`config.mk`:
```
export PLATFORM = ihp-sg13g2
export DESIGN_NAME = hazard_fwd_ctrl
export DESIGN_NICKNAME = d
export VERILOG_FILES = /design/src/rtl/hazard_fwd_ctrl.sv
export SDC_FILE = /design/constraint.sdc
export NUM_CORES = 1
export LEC_CHECK = 0
export BUFFER_PORTS_ARGS = -buffer_cell sg13g2_buf_2
export CORE_MARGIN = 24
export CORE_UTILIZATION = 48
export CTS_CLUSTER_DIAMETER = 100
export CTS_CLUSTER_SIZE = 5
export DETAILED_ROUTE_END_ITERATION = 10
export PLACE_DENSITY = 0.79
export SYNTH_ARGS = -nofsm -noshare
export SYNTH_HDL_FRONTEND = slang
export SYNTH_SLANG_ARGS = --single-unit
```
`constraint.sdc`:
```
create_clock -name clk_i -period 1.2 [get_ports clk_i]
set_input_delay 0.24 -clock clk_i [delete_from_list [all_inputs] [get_ports clk_i]]
set_output_delay 0.24 -clock clk_i [all_outputs]
set_load 0.01 [all_outputs]
```
`src/rtl/hazard_fwd_ctrl.sv`:
```
// Forwarding and hazard controller for the 5-stage integer pipeline.
// Tracks destination-register info for EX/MEM/WB, registers the EX operand-select
// codes, and raises load-use stall/bubble and memory-busy freeze.
module hazard_fwd_ctrl #(
  parameter int unsigned REG_AW = 5,
  parameter int unsigned CNT_W  = 16
) (
  input  logic              clk_i,
  input  logic              rst_i,
  input  logic              id_valid_i,
  input  logic [REG_AW-1:0] id_rs_i,
  input  logic [REG_AW-1:0] id_rt_i,
  input  logic              id_use_rs_i,
  input  logic              id_use_rt_i,
  input  logic [REG_AW-1:0] id_rd_i,
  input  logic              id_regwrite_i,
  input  logic              id_memread_i,
  input  logic              flush_i,
  input  logic              mem_busy_i,
  output logic [1:0]        fwA_o,
  output logic [1:0]        fwB_o,
  output logic              stall_o,
  output logic              bubble_o,
  output logic [1:0]        state_o,
  output logic [CNT_W-1:0]  stall_cnt_o
);

  typedef struct packed {
    logic              valid;
    logic [REG_AW-1:0] rd;
    logic              regwrite;
    logic              memread;
  } shadow_t;

  typedef enum logic [1:0] {
    StRun     = 2'b00,
    StLuStall = 2'b01,
    StMemWait = 2'b10
  } state_e;

  shadow_t          ex_q, mem_q, wb_q;
  shadow_t          ex_new;
  logic [1:0]       fw_a_q, fw_b_q, fw_a_d, fw_b_d;
  state_e           state_q, state_d;
  logic [CNT_W-1:0] stall_cnt_q;
  logic             lu;
  logic             ex_load;

  // WB copy is kept for completeness; WB results reach EX via the register file.
  logic unused_wb;
  assign unused_wb = ^wb_q;

  // Operand select: EX/MEM result wins over MEM/WB; register 0 never forwards.
  function automatic logic [1:0] fwd_sel(input logic used, input logic [REG_AW-1:0] src,
                                         input shadow_t ex, input shadow_t mem);
    if (!used) return 2'b00;
    if (ex.valid && ex.regwrite && (ex.rd != '0) && (ex.rd == src)) return 2'b10;
    if (mem.valid && mem.regwrite && (mem.rd != '0) && (mem.rd == src)) return 2'b01;
    return 2'b00;
  endfunction

  // Load-use hazard detection and combinational stall/bubble outputs
  always_comb begin
    ex_load  = ex_q.valid && ex_q.memread && ex_q.regwrite && (ex_q.rd != '0);
    lu       = id_valid_i && ex_load && !flush_i &&
               ((id_use_rs_i && (id_rs_i == ex_q.rd)) || (id_use_rt_i && (id_rt_i == ex_q.rd)));
    stall_o  = mem_busy_i || lu;
    bubble_o = lu && !mem_busy_i;
  end

  // Next forward codes and next EX shadow entry from the ID instruction
  always_comb begin
    fw_a_d          = fwd_sel(id_valid_i && id_use_rs_i, id_rs_i, ex_q, mem_q);
    fw_b_d          = fwd_sel(id_valid_i && id_use_rt_i, id_rt_i, ex_q, mem_q);
    ex_new.valid    = id_valid_i;
    ex_new.rd       = id_rd_i;
    ex_new.regwrite = id_regwrite_i && id_valid_i;
    ex_new.memread  = id_memread_i && id_valid_i;
  end

  // Shadow pipeline and registered forward codes: busy holds, flush/lu insert a bubble
  always_ff @(posedge clk_i or negedge rst_i) begin
    if (!rst_i) begin
      ex_q   <= '0;
      mem_q  <= '0;
      wb_q   <= '0;
      fw_a_q <= 2'b00;
      fw_b_q <= 2'b00;
    end else if (mem_busy_i) begin
      ex_q   <= ex_q;
      mem_q  <= mem_q;
      wb_q   <= wb_q;
      fw_a_q <= fw_a_q;
      fw_b_q <= fw_b_q;
    end else if (flush_i || lu) begin
      wb_q   <= mem_q;
      mem_q  <= ex_q;
      ex_q   <= '0;
      fw_a_q <= 2'b00;
      fw_b_q <= 2'b00;
    end else begin
      wb_q   <= mem_q;
      mem_q  <= ex_q;
      ex_q   <= ex_new;
      fw_a_q <= fw_a_d;
      fw_b_q <= fw_b_d;
    end
  end

  // State register
  always_ff @(posedge clk_i or negedge rst_i) begin
    if (!rst_i) state_q <= StRun;
    else        state_q <= state_d;
  end

  // Next-state: same priority as the shadow update
  always_comb begin
    state_d = StRun;
    if (mem_busy_i)   state_d = StMemWait;
    else if (flush_i) state_d = StRun;
    else if (lu)      state_d = StLuStall;
  end

  // Outputs driven from registered state
  always_comb begin
    state_o = state_q;
    fwA_o   = fw_a_q;
    fwB_o   = fw_b_q;
  end

  // Saturating count of stalled cycles
  always_ff @(posedge clk_i or negedge rst_i) begin
    if (!rst_i) begin
      stall_cnt_q <= '0;
    end else if (stall_o && (stall_cnt_q != {CNT_W{1'b1}})) begin
      stall_cnt_q <= stall_cnt_q + CNT_W'(1);
    end
  end

  assign stall_cnt_o = stall_cnt_q;

endmodule
```
# [Yosys cells after proc, flatten, opt, wreduce, memory -nomap -nowiden]
# Index checks and enable logic that the tools add are counted.
[totals] register_bits=37 latchBits=0 ram_bits=0 rom_bits=0 inputBits=24 out_inout_bits=24 word_cells=76 memories=0
[classes] n_addsub=1 mul=0 div=0 magnitude_cmp=0 eq_ne=7 shifts=0 n_mux=28 n_bitwise=0 n_reduce_logical=29
[ops] cell="two-way mux 2 bit" n=16
[ops] cell="== test 5 bit" n=6
[ops] cell="logical AND 1 bit" n=22
[ops] cell="adder 16 x 1 -> 16 bit (second input constant)" n=1
[ops] cell="!= test 16 bit (second input constant)" n=1
[ops] cell="two-way mux 1 bit" n=11
[ops] cell="nonzero test 5 bit" n=2
[ops] cell="two-way mux 8 bit" n=1
[ops] cell="logical OR 1 bit" n=3
[ops] cell="zero test 1 bit" n=2

# [Depth between registers and ports, before layout]
# Gate-level depths: netlist of the first run.
[depth] ltp_word=11 ltp_mapped=8 ltp_nobuf=6

# [Worst setup path after synthesis of the first run]
# Ideal clock, no wire load.
[synth_timing] path_type="register to register" start="reg stall_cnt_q[2], in the netlist stall_cnt_o[2]" end="reg stall_cnt_q[10], in the netlist stall_cnt_o[10]" arrival_time_ps=1235 required_time_ps=1072 path_slack_ps=-163 stages_incl_launch_ff=8 n_path_buf=1 period_less_slack_ps=1363 cell_sequence="dfrbpq_1 nand4_1 nor4_2 and2_1 nand4_1 buf_4 nand4_1 xnor2_1"
[synth_via] elab_chain_cells=2
[synth_rtl] item="start: declaration" line_no="45" source="logic [CNT_W-1:0] stall_cnt_q;"
[synth_rtl] item="start signal: assignment" line_no="136" source="stall_cnt_q <= stall_cnt_q + CNT_W'(1);"
[synth_rtl] item="parallel branches: the longest is 2 deep, another holds adder 16 x 1 -> 16 bit"
# Several ways; the timed one is not identified.
# A chain may end at the register's enable or synchronous reset.

# [Final worst setup path of the first run]
[layout_timing] start="reg ex_q[5] (netlist bit)" end="reg stall_cnt_q[14], in the netlist stall_cnt_o[14]"
[layout_via] elab_chain_cells=7
[layout_rtl] item="start: declaration" line_no="41" source="shadow_t ex_q, mem_q, wb_q;"
[layout_rtl] item="start signal: assignment" line_no="90" source="ex_q <= ex_q;"
[layout_rtl] item="start signal: assignment" line_no="104" source="ex_q <= ex_new;"
[layout_rtl] item="nonzero test 5 bit" line_no="64" source="ex_load = ex_q.valid && ex_q.memread && ex_q.regwrite && (ex_q.rd != '0);"
[layout_rtl] item="logical AND 1 bit" line_no="64"
[layout_rtl] item="logical AND 1 bit (2 in a row)" line_no="65" source="lu = id_valid_i && ex_load && !flush_i &&"
[layout_rtl] item="logical AND 1 bit (*)" line_no="65"
[layout_rtl] item="logical OR 1 bit (*)" line_no="67" source="stall_o = mem_busy_i || lu;"
[layout_rtl] item="logical AND 1 bit (*)" line_no="135" source="end else if (stall_o && (stall_cnt_q != {CNT_W{1'b1}})) begin"
# Mark *: on every way between the ends. The rest lies on a longest branch, timed or not.

==> run metrics, run 1 <==
status=complete, but fails checks; failing checks=setup timing; number of vias per cell=5.50; Metal4 routed WL=142 um; Area after DPL=4240 um2; worst hold margin=0.188 ns; # Max-Cap Violations=0; skew final=0.00631 ns; Port Buf Inserts=47; Post-layout nets=325; Clk Latency, worst-skew pair=0.22 ns; Power per Cell Area=680 nW/um2; main area contributors after synthesis=dfrbpq_1 (54%), xor2_1 (7.8%), xnor2_1 (6.9%); WP data arrival=1.49 ns; r2r worst-path depth=8; synth unique cells=23; CTS root buf=buf_4; Hold Path Depth=3; n_diodes=0; I/O pin cnt=48; synthesized area=3360 um2; TritonCTS Sinks=37; Leak Pwr=0.158 uW; IR drop worst, VDD=0.00507 V; Chip Height=132 um; fin area=4560 um2; critical path class=reg -> reg; top-area cell type share of the netlist area=0.539; worst slack at placement=-0.217 ns; Fillers=322; warnings from Yosys=1; Most Crowded Layer GR=Metal2; sequential share of the synthesized area=0.539; TritonCTS buffer count=9; crit path max fanout=4; CORE AREA=6630 um2; antenna violations before repair=0; CP Data Required Time=1.30 ns; gr ovfl total=0; layout cell share with drive strength beyond 1=0.271; headroom to the max-slew limit=0.912; Metal4 usage=0.000789; vias in the first global route=1757; final setup vio count=25; worst hold-check path type=in -> reg; CTS clk-pin slew, worst paths=0.04 ns; startpoint class of the critical path=register; # rows=21; multi-input logic area=1500 um2; wire length per cell=23.4 um; power consumption=3100 uW; cells after synthesis=182; Max Freq=719 MHz; WL Metal2=4.23 mm; Final Max Slew Viols=0; hold path startpoint=id_regwrite_i; initial core utilization=0.507; Routed Antenna Nets=0; Final HPWL DP=5.76 mm; die span in x=132 um; Placer Congestion=0.495; global routing usage on Metal2=0.161; Total GRT Usage=0.0585; Tap Count=0; Initial DRC Count=108; FF-to-FF Start=ex_q[5]$_DFFE_PN0N_; Reg area=1830 um2; largest net degree at the start of global routing=9; drt drc=0; largest area contributor in the netlist=dfrbpq_1; die footprint=17300 um2; RSZ-0062 raised after global routing=yes; period utilization=1.16; TritonCTS clock tree=done; Metal3 WL post-DR=2.81 mm; CP endpoint kind=register; global-route wire length before repair=11.3 mm; aggregate routed wire length=7.17 mm; GR Layer Usage Metal3=0.0813; Hold Vio Cnt, Final=0; max-fanout violation count=0; Syn Nets=206; via count=1682; Worst R2R End=stall_cnt_o[14]$_DFFE_PN0P_; r2r setup slk=-0.19 ns; CTS Hold Bufs=0; Synth-to-Final Area Change=35.5%; Hold Path End=ex_q[1]$_DFFE_PN0N_; clock buffer depth=2; H-tree lvl count=3; drt first pass iters=4; Post-Synthesis Mean Instance Area=18.5 um2; minimum clock period=1.39 ns; flops & latches, synth=37; worst-margin pin slew=0.220 ns; setup ws final=-0.190 ns
==> cells in the final DEF (no fill, tap or decap), drive strengths merged <==
cell    Yosys  final
a21oi       1      1
nand2      18     18
and3        1      1
buf         6    127
dfrbpq     37     37
nor2        3      3
inv         8     11
nand4      15     15
a22oi       1      1
or2         1      1
and2        5      5
o21ai      16     16
xnor2      16     16
nand3      11     11
mux2        7      7
nand2b      6      6
nor3        6      6
nor2b       1      1
nor4        5      5
xor2       18     18
==> cell families (layout without fill, tap and decap cells) <==
logic type | after synthesis | count (layout) | synth area share
multiplexers | 7 | 7 | 0.0378
AO/OA/AOI/OAI | 18 | 18 | 0.0491
buffers and inverters | 14 | 138 | 0.0291
XOR/XNOR | 34 | 34 | 0.147
AND/OR/NAND/NOR | 72 | 72 | 0.198
flip-flops | 37 | 37 | 0.539
==> registers in the layout, indices dropped and copies added, names as in the netlist <==
register / count
ex_q: 8
fwA_o: 2
fwB_o: 2
mem_q: 7
stall_cnt_o: 16
state_o: 2
==> worst max path at each step <==
| stage | startpoint | to | depth (start not counted) |
|---|---|---|---|
| after floorplan | stall_cnt_o[1]$_DFFE_PN0P_ | stall_cnt_o[1]$_DFFE_PN0P_ | 7 |
| after global placement | id_rs_i[1] | stall_cnt_o[10]$_DFFE_PN0P_ | 9 |
| after detailed placement | id_rs_i[1] | stall_cnt_o[8]$_DFFE_PN0P_ | 9 |
| after CTS | ex_q[2]$_DFFE_PN0N_ | stall_o | 6 |
| after global routing | ex_q[5]$_DFFE_PN0N_ | stall_o | 6 |
| final | ex_q[5]$_DFFE_PN0N_ | stall_cnt_o[14]$_DFFE_PN0P_ | 8 |
==> metrics by stage <==
stage / cells / TNS, ns / util
after floorplan: 182 / -0.859 / -
after global placement: 283 / -1.90 / 0.640
after CTS: 302 / -2.06 / 0.677
final: 306 / -2.64 / 0.687
after global routing: 306 / -4.94 / 0.687
after detailed placement: 283 / -3.12 / 0.640
==> Yosys cell counts, drive strengths merged <==
| cell | instances |
|---|---|
| nor2b | 1 |
| mux2 | 7 |
| and2 | 5 |
| and3 | 1 |
| inv | 8 |
| dfrbpq | 37 |
| or2 | 1 |
| nand2 | 18 |
| buf | 6 |
| nand4 | 15 |
| nor4 | 5 |
| nor3 | 6 |
| nand2b | 6 |
| a22oi | 1 |
| nor2 | 3 |
| nand3 | 11 |
| a21oi | 1 |
| xnor2 | 16 |
| xor2 | 18 |
| o21ai | 16 |
==> per-layer routing <==
layer / part of all wire / up-vias
Metal5: 0 / -
Metal4: 0.020 / 0
Metal3: 0.39 / 29
Metal2: 0.59 / 753
Metal1: - / 900
==> area by class of cell <==
cell class,count,area share
flip-flops and latches,37,0.401
multi-input cells,131,0.330
inverters,8,0.00956
repair buffers,114,0.221
clock inverters,3,0.00358
clock buffers,13,0.0350
==> where the power goes <==
group,switching (uW),internal [uW],total (uW)
Sequential,65.8,1880,1950
Clock,286,319,606
Combinational,271,273,544
==> critical path, stage by stage, from the launching register on <==
cell and delay, ns:
dfrbpq_2 0.21, xor2_1 0.12, nor3_2 0.13, a22oi_1 0.11
o21ai_1 0.14, buf_2 0.13, buf_4 0.11, nand4_1 0.16
mux2_1 0.17
==> repair_timing <==
action | in CTS | in global routing
setup buffers | 4 | 4
resized for setup | 10 | 5
pin swaps | 8 | 4
endpoints found under the setup margin | 20 | 27
(Power assumes the default switching activity.)
==> run 2: changes to the inputs <==
--- a/config.mk
+++ b/config.mk
@@ -5,8 +5,8 @@
 export SDC_FILE = /design/constraint.sdc
 export NUM_CORES = 1
 export LEC_CHECK = 0
-export BUFFER_PORTS_ARGS = -buffer_cell sg13g2_buf_2
-export CORE_MARGIN = 24
+export BUFFER_PORTS_ARGS = -buffer_cell sg13g2_buf_1
+export CORE_MARGIN = 35
 export CORE_UTILIZATION = 48
 export CTS_CLUSTER_DIAMETER = 100
 export CTS_CLUSTER_SIZE = 5
==> run metrics, run 2 (same netlist as run 1, synthesis figures left out) <==
skew final=0.00724 ns (was 0.00631 ns); worst slack at placement=-0.218 ns (was -0.217 ns); number of vias per cell=5.57 (was 5.50); slowest CP cell=dfrbpq_2 (unchanged); Sw Share=0.210 (was 0.201); most frequent cells in the layout=buf_1 (117), dfrbpq_1 (28), xor2_1 (18), nand2_1 (17) (was buf_1 (61), buf_2 (50), dfrbpq_1 (28), xor2_1 (18), nand2_1 (18)); global-route wire length before repair=12.0 mm (was 11.3 mm); die span in x=154 um (was 132 um); drt drc=0 (unchanged); max-fanout violation count=0 (unchanged); IR drop worst, VDD=0.00484 V (was 0.00507 V); Placer Congestion=0.481 (was 0.495); TritonCTS buffer count=9 (unchanged); worst path cell trace=xor2_1 -> nor3_2 -> a22oi_1 -> o21ai_1 -> buf_2 -> buf_8 (was xor2_1 -> nor3_2 -> a22oi_1 -> o21ai_1 -> buf_2 -> buf_4 -> nand4_1 -> mux2_1); wire length per cell=25.3 um (was 23.4 um); Net Switching=658 uW (was 624 uW); Initial DRC Count=112 (was 108); CORE AREA=6630 um2 (unchanged); Port Buf Inserts=47 (unchanged); Clock power frac=0.196 (about the same); H-tree lvl count=3 (unchanged); # rows=21 (unchanged); worst hold-check path type=in -> reg (unchanged); Clk Latency, worst-skew pair=0.22 ns (about the same); I/O pin cnt=48 (unchanged); RSZ-0062 raised after global routing=yes (unchanged); Total GRT Usage=0.0453 (was 0.0585); layout cell share with drive strength beyond 1=0.150 (was 0.271); clock buffer depth=2 (unchanged); TritonCTS clock tree=done (unchanged); critical path class=reg -> out (was reg -> reg); initial core utilization=0.507 (unchanged); max FFs per register=16 (unchanged); Final Max Slew Viols=0 (unchanged); Max Freq=706 MHz (was 719 MHz); die footprint=23600 um2 (was 17300 um2); final setup vio count=28 (was 25); gr ovfl total=0 (unchanged); Hold Vio Cnt, Final=0 (unchanged); crit path max fanout=4 (unchanged); Leak Pwr=0.151 uW (was 0.158 uW); Tap Count=0 (unchanged); CTS clk-pin slew, worst paths=0.05 ns (was 0.04 ns); vias in the first global route=1768 (was 1757); startpoint class of the critical path=register (unchanged); WP data arrival=1.18 ns (was 1.49 ns); # Max-Cap Violations=0 (unchanged); CP endpoint kind=output pin (was register); largest net degree at the start of global routing=9 (unchanged); TritonCTS Sinks=37 (unchanged); worst-margin pin slew=0.185 ns (was 0.220 ns); CP peak stage delay=0.21 ns (about the same); CTS Hold Bufs=0 (unchanged); commonest non-fill, non-tap cell in the layout=buf_1 (unchanged); sequential share of power=0.621 (was 0.629); CTS root buf=buf_4 (unchanged); n_diodes=0 (unchanged); worst hold margin=0.180 ns (was 0.188 ns); Post-layout nets=345 (was 325); Synth-to-Final Area Change=41.0% (was 35.5%); headroom to the max-slew limit=0.926 (was 0.912); CP Data Required Time=0.96 ns (was 1.30 ns); Logic pwr share=0.182 (was 0.176); period utilization=1.18 (was 1.16); drt first pass iters=4 (unchanged); Cell Int Power=2480 uW (was 2470 uW); antenna violations before repair=0 (unchanged); status=complete, but fails checks (unchanged); Routed Antenna Nets=0 (unchanged); failing checks=setup timing (unchanged); via count=1817 (was 1682); Power per Cell Area=661 nW/um2 (was 680 nW/um2); minimum clock period=1.42 ns (was 1.39 ns); setup ws final=-0.217 ns (was -0.190 ns); aggregate routed wire length=8.25 mm (was 7.17 mm); Chip Height=154 um (was 132 um); Final HPWL DP=6.32 mm (was 5.76 mm)
## run 2: cell types whose count changed in the layout (fill, tap and decap cells not counted), sizes merged
cell and delta:
buf +20
## run 2: area by class of cell
| class | count | area [um2] |
|---|---|---|
| Multi-Input combinational cell | 131 | 1510 |
| Inverter | 8 | 43.5 |
| Sequential cell | 37 | 1830 |
| Clock buffer | 13 | 160 |
| Clock inverter | 3 | 16.3 |
| Fill cell | 299 | 1890 |
| Timing Repair Buffer | 134 | 1180 |
## run 2: timing repair
| action | CTS | global route |
|---|---|---|
| setup endpoints to repair | 26 | 30 |
| gates cloned | 0 | 0 |
| gates resized for setup | 21 | 11 |
| setup buffers | 12 | 11 |
| pin swaps | 11 | 28 |
## run 2: path summary, 6_finish.rpt
check	depth (start not counted)	start	end	slack (ns)
max	6	ex_q[6]$_DFFE_PN0N_	stall_o	-0.22
min	3	id_rd_i[3]	ex_q[5]$_DFFE_PN0N_	0.18
max reg2reg	9	ex_q[6]$_DFFE_PN0N_	stall_cnt_o[8]$_DFFE_PN0P_	-0.21
min reg2reg	2	fwA_o[1]$_DFFE_PN0N_	fwA_o[1]$_DFFE_PN0N_	0.29
max in group asynchronous	3	rst_i	ex_q[1]$_DFFE_PN0N_	0.61
min in group asynchronous	2	rst_i	stall_cnt_o[3]$_DFFE_PN0P_	0.34
## run 2: per-layer routing
metal | track usage | vias to the layer above | wire (um)
Metal2 | 0.126 | 829 | 4900
Metal5 | 0 | - | 0
Metal4 | 0 | 0 | 209
Metal1 | - | 941 | -
Metal3 | 0.0615 | 47 | 3140
## run 2: worst max-delay path, delay by kind of cell (launching register included)
family / cells / cell delay, ns
compound gates: 2 / 0.28
buf+inv: 2 / 0.21
flops: 1 / 0.21
simple gates: 1 / 0.14
xor+xnor: 1 / 0.12
## run 2: metrics by stage
stage	cells	TNS, ns	instance area, um2	utilization	total power [uW]
2_1_floorplan	182	-0.859	3410	-	2210
3_3_place_gp	293	-3.94	4240	0.639	2450
3_5_place_dp	293	-4.57	4240	0.639	2480
4_1_cts	320	-2.05	4610	0.695	3110
5_1_grt	326	-5.95	4740	0.715	3260
6_report	326	-3.72	4740	0.715	3130
## run 2: power groups by stage
| stage | combinational, uW | sequential, uW | clock, uW |
|---|---|---|---|
| after floorplan | 199 | 2010 | 0 |
| after global placement | 498 | 1960 | 0 |
| after detailed placement | 517 | 1960 | 0 |
| after CTS | 549 | 1940 | 616 |
| after global routing | 631 | 1960 | 674 |
| final | 571 | 1950 | 616 |
==> run 3: changes to the inputs <==
--- a/config.mk
+++ b/config.mk
@@ -6,12 +6,13 @@
 export NUM_CORES = 1
 export LEC_CHECK = 0
 export BUFFER_PORTS_ARGS = -buffer_cell sg13g2_buf_1
-export CORE_MARGIN = 35
+export CORE_MARGIN = 20
 export CORE_UTILIZATION = 48
 export CTS_CLUSTER_DIAMETER = 100
 export CTS_CLUSTER_SIZE = 5
 export DETAILED_ROUTE_END_ITERATION = 10
 export PLACE_DENSITY = 0.79
+export SETUP_SLACK_MARGIN = 0.02
 export SYNTH_ARGS = -nofsm -noshare
 export SYNTH_HDL_FRONTEND = slang
 export SYNTH_SLANG_ARGS = --single-unit
==> constraint.sdc (replaced) <==
create_clock -name clk_i -period 1.2 [get_ports clk_i]
set_input_delay 0.24 -clock clk_i [delete_from_list [all_inputs] [get_ports clk_i]]
set_output_delay 0.24 -clock clk_i [all_outputs]
set_load 0.02 [all_outputs]
==> run metrics, run 3 (same netlist as run 1, synthesis figures left out) <==
startpoint class of the critical path=register (unchanged); CTS root buf=buf_4 (unchanged); Placer Congestion=0.486 (was 0.481); I/O pin cnt=48 (unchanged); Clock power frac=0.192 (was 0.196); Hold Vio Cnt, Final=0 (unchanged); worst-margin pin slew=0.213 ns (was 0.185 ns); worst slack at placement=-0.221 ns (was -0.218 ns); initial core utilization=0.507 (unchanged); status=complete, but fails checks (unchanged); largest net degree at the start of global routing=9 (unchanged); Reg area=1830 um2 (unchanged); power consumption=3150 uW (was 3130 uW); final setup vio count=26 (was 28); Synth-to-Final Area Change=39.8% (was 41.0%); period utilization=1.22 (was 1.18); Max Freq=686 MHz (was 706 MHz); Cell Int Power=2470 uW (was 2480 uW); Port Buf Inserts=47 (unchanged); drt first pass iters=4 (unchanged); global-route wire length before repair=11.8 mm (was 12.0 mm); Tap Count=0 (unchanged); drt drc=0 (unchanged); H-tree lvl count=3 (unchanged); most frequent cells in the layout=buf_1 (119), dfrbpq_1 (28), xor2_1 (18), nand2_1 (18) (was buf_1 (117), dfrbpq_1 (28), xor2_1 (18), nand2_1 (17)); setup ws final=-0.258 ns (was -0.217 ns); via count=1729 (was 1817); TritonCTS Sinks=37 (unchanged); WP data arrival=1.54 ns (was 1.18 ns); TritonCTS buffer count=9 (unchanged); Final Max Slew Viols=0 (unchanged); Clk Latency, worst-skew pair=0.22 ns (about the same); IR drop worst, VDD=0.00430 V (was 0.00484 V); max FFs per register=16 (unchanged); worst path cell trace=nand4_1 -> nor4_2 -> and2_1 -> nand4_1 -> buf_1 -> buf_4 -> nand3_1 -> xnor2_1 (was xor2_1 -> nor3_2 -> a22oi_1 -> o21ai_1 -> buf_2 -> buf_8); Net Switching=678 uW (was 658 uW); antenna violations before repair=0 (unchanged); minimum clock period=1.46 ns (was 1.42 ns); Finished Core Util=0.709 (was 0.715); wire length per cell=23.1 um (was 25.3 um); Leak Pwr=0.151 uW (about the same); commonest non-fill, non-tap cell in the layout=buf_1 (unchanged); worst hold-check path type=in -> reg (unchanged); sequential share of power=0.619 (was 0.621); number of vias per cell=5.37 (was 5.57); gr ovfl total=0 (unchanged); critical path class=reg -> reg (was reg -> out); Sw Share=0.215 (was 0.210); Power per Cell Area=670 nW/um2 (was 661 nW/um2); Routed Antenna Nets=0 (unchanged); die span in x=124 um (was 154 um); multi-input logic area=1510 um2 (about the same); aggregate routed wire length=7.43 mm (was 8.25 mm); RSZ-0062 raised after global routing=yes (unchanged); layout cell share with drive strength beyond 1=0.130 (was 0.150); non-filler cells, final=322 (was 326); Fillers=310 (was 299); n_diodes=0 (unchanged); max-fanout violation count=0 (unchanged); post-placement cell count=290 (was 293); # Max-Cap Violations=0 (unchanged); CORE AREA=6630 um2 (unchanged); CTS Hold Bufs=0 (unchanged); slowest CP cell=nor4_2 (was dfrbpq_2); headroom to the max-slew limit=0.915 (was 0.926); skew final=0.00599 ns (was 0.00724 ns); die footprint=15300 um2 (was 23600 um2); TritonCTS clock tree=done (unchanged); Initial DRC Count=90 (was 112); failing checks=setup timing (unchanged); Post-layout nets=341 (was 345); Final HPWL DP=5.44 mm (was 6.32 mm); Critical Path Most Common Cell=nand4_1; CP peak stage delay=0.23 ns (was 0.21 ns); CTS clk-pin slew, worst paths=0.04 ns (was 0.05 ns); vias in the first global route=1807 (was 1768); Total GRT Usage=0.0687 (was 0.0453); crit path max fanout=8 (was 4); Logic pwr share=0.188 (was 0.182); clock buffer depth=2 (unchanged); CP Data Required Time=1.28 ns (was 0.96 ns); CP endpoint kind=register (was output pin); Chip Height=124 um (was 154 um); # rows=21 (unchanged)
## run 3: cell types whose count changed in the layout (fill, tap and decap cells not counted), sizes merged
cell | before | now
buf | 147 | 143
## run 3: final timing paths
check | slack (ns) | cells after the start | startpoint | to
min | 0.18 | 3 | id_regwrite_i | ex_q[1]$_DFFE_PN0N_
max in group asynchronous | 0.51 | 3 | rst_i | fwA_o[1]$_DFFE_PN0N_
max reg2reg | -0.26 | 8 | stall_cnt_o[1]$_DFFE_PN0P_ | stall_cnt_o[2]$_DFFE_PN0P_
max | -0.26 | 8 | stall_cnt_o[1]$_DFFE_PN0P_ | stall_cnt_o[2]$_DFFE_PN0P_
min reg2reg | 0.29 | 2 | fwA_o[0]$_DFFE_PN0N_ | fwA_o[0]$_DFFE_PN0N_
min in group asynchronous | 0.34 | 1 | rst_i | stall_cnt_o[2]$_DFFE_PN0P_
## run 3: worst max-delay path: cells and delay by family (launching register included)
family / cells / cell delay, ns
flops: 1 / 0.19
buf+inv: 2 / 0.21
simple gates: 5 / 0.79
xor+xnor: 1 / 0.12
## run 3: per-stage QoR
step | area (um2) | TNS, ns | hold WS (ns)
2_1_floorplan | 3410 | -1.57 | 0.262
3_3_place_gp | 4220 | -3.00 | 0.278
3_5_place_dp | 4220 | -3.97 | 0.281
4_1_cts | 4740 | -4.84 | 0.174
5_1_grt | 4700 | -7.60 | 0.179
6_report | 4700 | -5.13 | 0.179
## run 3: timing repair
item / CTS / global route
pin swaps: 21 / 14
endpoints found under the setup margin: 25 / 30
gates resized for setup: 26 / 3
setup buffers: 23 / 6
## run 3: layout make-up
type,count,share of cell area
repair buffers,130,0.243
inverters,8,0.00927
multi-input cells,131,0.321
clock buffers,13,0.0340
clock inverters,3,0.00347
flip-flops and latches,37,0.389
## run 3: per-layer routing
metal	GRT usage	part of all wire	wire (um)	vias to the layer above
Metal1	-	-	-	939
Metal2	0.194	0.60	4470	758
Metal3	0.0941	0.38	2810	32
Metal4	0	0.020	151	0
Metal5	0	0	0	-
## run 3: power by group through the flow
stage | sequential, uW | clock, uW | combinational, uW
5_1_grt | 1960 | 660 | 656
2_1_floorplan | 2050 | 0 | 199
3_3_place_gp | 1950 | 0 | 527
6_report | 1950 | 605 | 592
3_5_place_dp | 1960 | 0 | 538
4_1_cts | 1940 | 608 | 587
